<file path="src/rtl/pipelined_adder.sv">
// Valid/ready pipelined ripple adder; carry chain split into STAGES chunks.
// Define PIPELINED_ADDER_SUB_EN to add the sub port (a + ~b + 1).
module pipelined_adder #(
  parameter int WIDTH  = 11,
  parameter int STAGES = 2
) (
  input  logic             clk,
  input  logic             rst,
  input  logic             in_valid,
  output logic             in_ready,
  input  logic [WIDTH-1:0] a,
  input  logic [WIDTH-1:0] b,
  input  logic             cin,
`ifdef PIPELINED_ADDER_SUB_EN
  input  logic             sub,
`endif
  output logic             out_valid,
  input  logic             out_ready,
  output logic [WIDTH-1:0] sum,
  output logic             cout
);

  localparam int CW = (WIDTH + STAGES - 1) / STAGES;

  logic [STAGES-1:0] stg_v;
  logic [STAGES-1:0] stg_c;
  logic [WIDTH-1:0]  stg_a [STAGES];
  logic [WIDTH-1:0]  stg_b [STAGES];
  logic [WIDTH-1:0]  stg_s [STAGES];
  logic [STAGES-1:0] rdy;
  logic [WIDTH-1:0]  b_in;
  logic              c_in;
  logic              r_acc;

  always_comb begin
    b_in = b;
    c_in = cin;
`ifdef PIPELINED_ADDER_SUB_EN
    if (sub) begin
      b_in = ~b;
      c_in = 1'b1;
    end
`endif
  end

  // A stage may load when empty or when everything downstream moves.
  always_comb begin
    rdy   = '0;
    r_acc = out_ready;
    for (int k = STAGES - 1; k >= 0; k--) begin
      r_acc  = ~stg_v[k] | r_acc;
      rdy[k] = r_acc;
    end
  end

  for (genvar k = 0; k < STAGES; k++) begin : g_stage
    localparam int LO = (k * CW < WIDTH) ? k * CW : WIDTH;
    localparam int HI = ((k + 1) * CW < WIDTH) ? (k + 1) * CW : WIDTH;

    logic             up_v;
    logic             up_c;
    logic [WIDTH-1:0] up_a;
    logic [WIDTH-1:0] up_b;
    logic [WIDTH-1:0] up_s;
    logic             add_c;
    logic [WIDTH-1:0] add_s;
    logic             v_q, v_d;
    logic             c_q, c_d;
    logic [WIDTH-1:0] a_q, a_d;
    logic [WIDTH-1:0] b_q, b_d;
    logic [WIDTH-1:0] s_q, s_d;

    if (k == 0) begin : g_head
      assign up_v = in_valid;
      assign up_a = a;
      assign up_b = b_in;
      assign up_s = '0;
      assign up_c = c_in;
    end else begin : g_body
      assign up_v = stg_v[k-1];
      assign up_a = stg_a[k-1];
      assign up_b = stg_b[k-1];
      assign up_s = stg_s[k-1];
      assign up_c = stg_c[k-1];
    end

    always_comb begin
      add_c = up_c;
      add_s = up_s;
      for (int i = LO; i < HI; i++) begin
        add_s[i] = up_a[i] ^ up_b[i] ^ add_c;
        add_c    = (up_a[i] & up_b[i]) | (add_c & (up_a[i] ^ up_b[i]));
      end
      v_d = v_q;
      a_d = a_q;
      b_d = b_q;
      s_d = s_q;
      c_d = c_q;
      if (rdy[k]) begin
        v_d = up_v;
        if (up_v) begin
          a_d = up_a;
          b_d = up_b;
          s_d = add_s;
          c_d = add_c;
        end
      end
    end

    always_ff @(posedge clk) begin
      if (rst) begin
        v_q <= 1'b0;
        a_q <= '0;
        b_q <= '0;
        s_q <= '0;
        c_q <= 1'b0;
      end else begin
        v_q <= v_d;
        a_q <= a_d;
        b_q <= b_d;
        s_q <= s_d;
        c_q <= c_d;
      end
    end

    assign stg_v[k] = v_q;
    assign stg_c[k] = c_q;
    assign stg_a[k] = a_q;
    assign stg_b[k] = b_q;
    assign stg_s[k] = s_q;
  end

  assign in_ready  = rdy[0];
  assign out_valid = stg_v[STAGES-1];
  assign sum       = stg_s[STAGES-1];
  assign cout      = stg_c[STAGES-1];

endmodule

</file>
<file path="config.mk">
export PLATFORM = ihp-sg13g2
export DESIGN_NAME = pipelined_adder
export DESIGN_NICKNAME = d
export VERILOG_FILES = /design/src/rtl/pipelined_adder.sv
export SDC_FILE = /design/constraint.sdc
export NUM_CORES = 1
export LEC_CHECK = 0
export BUFFER_PORTS_ARGS = -buffer_cell sg13g2_buf_2
export CORE_MARGIN = 35
export CORE_UTILIZATION = 55
export DETAILED_ROUTE_END_ITERATION = 8
export PLACE_DENSITY = 0.81
export SLEW_MARGIN = 10
export SYNTH_ARGS = -nofsm -noshare
export SYNTH_HDL_FRONTEND = slang
export SYNTH_SLANG_ARGS = --single-unit
</file>
<file path="constraint.sdc">
create_clock -name clk -period 1.2 [get_ports clk]
set_clock_uncertainty 0.2 [all_clocks]
set_input_delay 0.12 -clock clk [delete_from_list [all_inputs] [get_ports clk]]
set_output_delay 0.12 -clock clk [all_outputs]
set_load 0.1 [all_outputs]
</file>
Word-level counts from Yosys, hierarchy flattened
Index checks and enable logic that the tools add are counted.
Widths: inputs -> output; s select.
{"block": "totals", "reg_bits": 43, "in_bits": 27, "wordCells": 69}
{"block": "classes", "bitwise": 59, "n_reduce_logical": 2}
{"op": "$and 1x1->1", "count": 22}
{"op": "$xor 1x1->1", "count": 22}
{"op": "$or 1x1->1", "count": 13}
{"op": "$reduce_and 2->1", "count": 2}
{"op": "$not 1->1", "count": 2}

Depth between registers and ports, before layout
{"block": "depth", "word_depth": 13, "mapped_depth": 6}

Worst setup path after synthesis
No wires, ideal clock.
{"block": "synth_path", "kind": "reg2reg", "from": "register g_stage[1].v_q (netlist: out_valid)", "to": "register g_stage[0].c_q", "setup_ps": 138, "arrival_time_ps": 1838, "path_slack_ps": -976, "path_stages_with_launch": 6, "n_path_buf": 1, "cell_sequence": "dfrbpq_1 > nand3b_1 > nand2_1 > buf_2 > nor4_1 > a221oi_1"}
{"block": "synth_via", "elab_chain_len": 4}
{"element": "start: declaration", "line": "67", "source": "logic v_q, v_d;"}
{"element": "start signal: assignment", "line": "118", "source": "v_q <= v_d;"}
{"element": "$not 1->1", "line": "51", "source": "r_acc = ~stg_v[k] | r_acc;"}
{"element": "$or 1x1->1 (2 in series)", "line": "51"}
{"element": "net in_ready", "line": "10", "source": "output logic in_ready,"}
{"element": "$reduce_and 2->1 (no line)"}
{"element": "end signal: assignment", "line": "116", "source": "c_q <= 1'b0;"}
{"element": "end signal: assignment", "line": "122", "source": "c_q <= c_d;"}
{"element": "end: declaration", "line": "68", "source": "logic c_q, c_d;"}
The timed path passes the listed nets, and every way through them passes these cells.
A chain may end at the register's enable or synchronous reset.

Final worst setup path
{"block": "layout_path", "from": "register g_stage[0].b_q[7]", "to": "register g_stage[1].s_q[10] (netlist: sum[10])"}
{"block": "layout_via", "elab_chain_len": 8, "elab_cells_between_ends": 9}
{"element": "start: declaration", "line": "70", "source": "logic [WIDTH-1:0] b_q, b_d;"}
{"element": "start signal: assignment", "line": "114", "source": "b_q <= '0;"}
{"element": "start signal: assignment", "line": "120", "source": "b_q <= b_d;"}
{"element": "$xor 1x1->1", "line": "92", "source": "add_c = (up_a[i] & up_b[i]) | (add_c & (up_a[i] ^ up_b[i]));"}
{"element": "$and 1x1->1", "line": "92"}
{"element": "$or 1x1->1 *", "line": "92"}
{"element": "$and 1x1->1 *", "line": "92"}
{"element": "$or 1x1->1 *", "line": "92"}
{"element": "$and 1x1->1 *", "line": "92"}
{"element": "$or 1x1->1 *", "line": "92"}
{"element": "$xor 1x1->1 *", "line": "91", "source": "add_s[i] = up_a[i] ^ up_b[i] ^ add_c;"}
{"element": "end signal: assignment", "line": "115", "source": "s_q <= '0;"}
{"element": "end signal: assignment", "line": "121", "source": "s_q <= s_d;"}
{"element": "end: declaration", "line": "71", "source": "logic [WIDTH-1:0] s_q, s_d;"}
Every way passes the cells marked *; elsewhere a longest branch is shown, timed or not.

==> flow_metrics.py <==
metrics = {
    "yosys": {
        "avgSynthCellArea_sq_um": 15.0,
        "syn_inst": 221,
        "netlist-cell-type-count": 31,
        "netlist_area_sq_mm": 0.00332,
        "yosysWarnings": 1,
        "ys_ff_latch": 31,
        "yosysSeqAreaShare_pct": 45.7,
    },
    "power": {
        "switchingPower_uw": 491,
        "p_leak_uw": 0.0998,
        "pwr-share-comb_pct": 14.8,
        "switching_share_pct": 20.1,
        "irDropWorstVdd_mv": 7.72,
        "powerDensity_mw_per_mm2": 550,
        "seqPwrFrac_pct": 61.4,
        "internal_power_uw": 1950,
        "p_total_uw": 2450,
        "power_frac_clock_pct": 23.7,
    },
    "clock_tree": {
        "numCtsBuffers": 9,
        "cts.htree.levels": 3,
        "clock-root-buffer": "buf_4",
        "cts_tree": "done",
        "clock-sinks": 31,
        "cts_buffer_depth": 2,
        "clock_latency_ps": 220,
        "clk_pin_slew_worst_paths_ps": 40,
    },
    "route": {
        "dr.pass1.iters": 4,
        "wl_um": 7410,
        "drt-wirelength-per-cell_um": 22.4,
        "vias": 1792,
        "dr_wl_metal3_um": 3010,
        "ant_nets": 0,
        "wl_metal4_um": 341,
        "drc": 0,
        "via_per_inst": 5.41,
        "metal2_length_um": 4060,
        "drtIter0Drc": 76,
    },
    "cells_and_area": {
        "area_delta_synth_final_pct": 34.0,
        "drive_gt1_share_pct": 19.9,
        "utilization_pct": 80.2,
        "finalNonFillerCells": 331,
        "layout.nets": 353,
        "fill_cells": 232,
        "antenna_cells": 0,
    },
    "setup_path": {
        "cp-end-kind": "flop",
        "worstPathRequired_ps": 1080,
        "worstPathArrival_ps": 1050,
        "critical_path_class": "reg2reg",
        "crit_slowest_cell": "dfrbpq_1",
        "critPathTopFamily": "simple AND/OR/NAND/NOR gates",
        "critPathBufInv": 0,
        "slowest_delay_ps": 230,
        "cp_cell_sequence": "nor2_1 > or3_1 > o21ai_1 > a21oi_1 > nor3_1",
        "cp_max_fo": 5,
        "start_kind": "flop",
    },
    "sta": {
        "slew_violations": 0,
        "fin_crit_ps": 1170,
        "final-setup-viol-count": 0,
        "fin_crit_sh_pct": 97.4,
        "relSlewSlack_pct": 90.9,
        "timing.hold.ws_ps": 21.8,
        "max_slew.worst_pin.slew_ps": 229,
        "fanout_violations": 0,
        "fmax_mhz": 855,
        "hold_viol": 0,
    },
    "placed_design": {
        "dp_hpwl_um": 5540,
        "dp.cells": 296,
        "io_buffers": 40,
        "place.gp.congestion": 0.521,
    },
    "grt": {
        "grt_use_total_pct": 4.48,
        "overflow": 0,
        "antenna_found_initial": 0,
        "grt_pass1_vias": 1753,
        "grt_max_degree": 9,
        "grt_pass1_wl_um": 11000,
    },
    "run": {
        "cap_viol_max_count": 0,
    },
    "floorplanning": {
        "die_height_um": 148,
        "fp-row-count": 19,
        "initial_utilization_pct": 59.8,
        "tapCellCount": 0,
        "fp.dieW_um": 148,
        "io-pin-count": 41,
        "core_sq_mm": 0.00555,
        "die_area_sq_mm": 0.0218,
    },
    "worst_hold_path": {
        "hp-class": "in2reg",
    },
    "status": {
        "status": "completed",
    },
}
final timing paths:
check                          from                 to  slack [ps]  depth (start not counted)
setup / recovery  g_stage[0].b_q[7]            sum[10]          30                          5
setup reg to reg  g_stage[0].b_q[7]            sum[10]          30                          5
hold / removal                 b[2]  g_stage[0].s_q[3]          20                          4
hold reg to reg   g_stage[0].s_q[0]  g_stage[0].s_q[0]          90                          2
cell usage after synthesis, drive strengths merged:
cell | count | area (sq um)
nor2 | 12 | 87.1
o21ai | 8 | 72.6
nand2b | 4 | 36.3
nor3 | 7 | 70.8
tiehi | 1 | 7.26
xor2 | 4 | 58.1
xnor2 | 11 | 160
nand3 | 12 | 109
nand2 | 49 | 356
a221oi | 3 | 43.5
nor2b | 2 | 18.1
nand4 | 4 | 43.5
dfrbpq | 31 | 1520
or4 | 1 | 14.5
or2 | 5 | 45.4
mux2 | 2 | 36.3
and2 | 5 | 45.4
buf | 11 | 112
inv | 3 | 16.3
a21oi | 33 | 305
a21o | 5 | 63.5
a22oi | 1 | 10.8
and4 | 2 | 29.0
nand3b | 3 | 38.1
or3 | 1 | 12.7
nor4 | 1 | 10.9
power by group through the flow:
stage                     Combinational [uW]  Clock (uW)  Sequential [uW]
after CTS                                354         597             1500
after global routing                     393         634             1510
after floorplan                          177           0             1570
after detailed placement                 324           0             1510
after global placement                   318           0             1510
final                                    363         581             1500
repair_timing:
item,in CTS,in global routing
endpoints found under the setup margin,1,20
endpoints found under the hold margin,14,0
hold buffers,15,0
setup buffers,0,6
gates resized for setup,2,8
pin swaps,1,4
cells by family after synthesis:
family | share of synthesized area, %
buf+inv | 3.88
simple gates | 27.6
other cells | 0.219
flops | 45.7
xor+xnor | 6.56
compound gates | 14.9
mux | 1.09
cell type report:
type                            instances  area [sq um]  share of cell area [%]
Multi-Input combinational cell        175          1690                    37.9
Sequential cell                        31          1530                    34.3
Timing Repair Buffer                   75           815                    18.3
Tie cell                               31           225                    5.06
Clock buffer                           15           174                    3.92
Inverter                                3          16.3                   0.367
Clock inverter                          1          5.44                   0.122
flip-flops by register name, indices dropped and copies added (netlist names):
| register | cells |
|---|---|
| sum | 11 |
| g_stage.b_q | 5 |
| g_stage.a_q | 5 |
| cout | 1 |
| g_stage.v_q | 1 |
| g_stage.c_q | 1 |
| out_valid | 1 |
| g_stage.s_q | 6 |
per-stage QoR:
step / area [sq um] / worst slack [ps] / TNS (ps)
floorplan: 3580 / -755 / -13020
global placement: 3960 / 57.2 / 0
detailed placement: 3960 / 10.1 / 0
CTS: 4400 / 2.99 / 0
global route: 4450 / -44.7 / -122
finish: 4450 / 30.8 / 0
layer usage:
layer   GRT usage, %  share of wire [%]
Metal4         0.162                4.6
Metal3          6.73                 41
Metal2          11.6                 55
Metal5             0                  0
worst register-to-register path, delay by kind of cell (launching register included):
kind / cells / stage delay [ps]
simple gates: 3 / 380
compound gates: 2 / 220
flops: 1 / 230
layout by cell type, fill, tap and decap left out, drive strengths merged:
cell | Yosys | final
buf | 11 | 75
nand2 | 49 | 49
a21oi | 33 | 33
tiehi | 1 | 31
dfrbpq | 31 | 31
dlygate4sd3 | 0 | 14
nor2 | 12 | 12
nand3 | 12 | 12
xnor2 | 11 | 11
o21ai | 8 | 8
nor3 | 7 | 7
a21o | 5 | 5
or2 | 5 | 5
and2 | 5 | 5
nand2b | 4 | 4
inv | 3 | 4
xor2 | 4 | 4
nand4 | 4 | 4
nand3b | 3 | 3
a221oi | 3 | 3
and4 | 2 | 2
nor2b | 2 | 2
mux2 | 2 | 2
a22oi | 1 | 1
or3 | 1 | 1
nor4 | 1 | 1
or4 | 1 | 1
dlygate4sd2 | 0 | 1
Note: power is estimated with default switching activity, not from simulation.
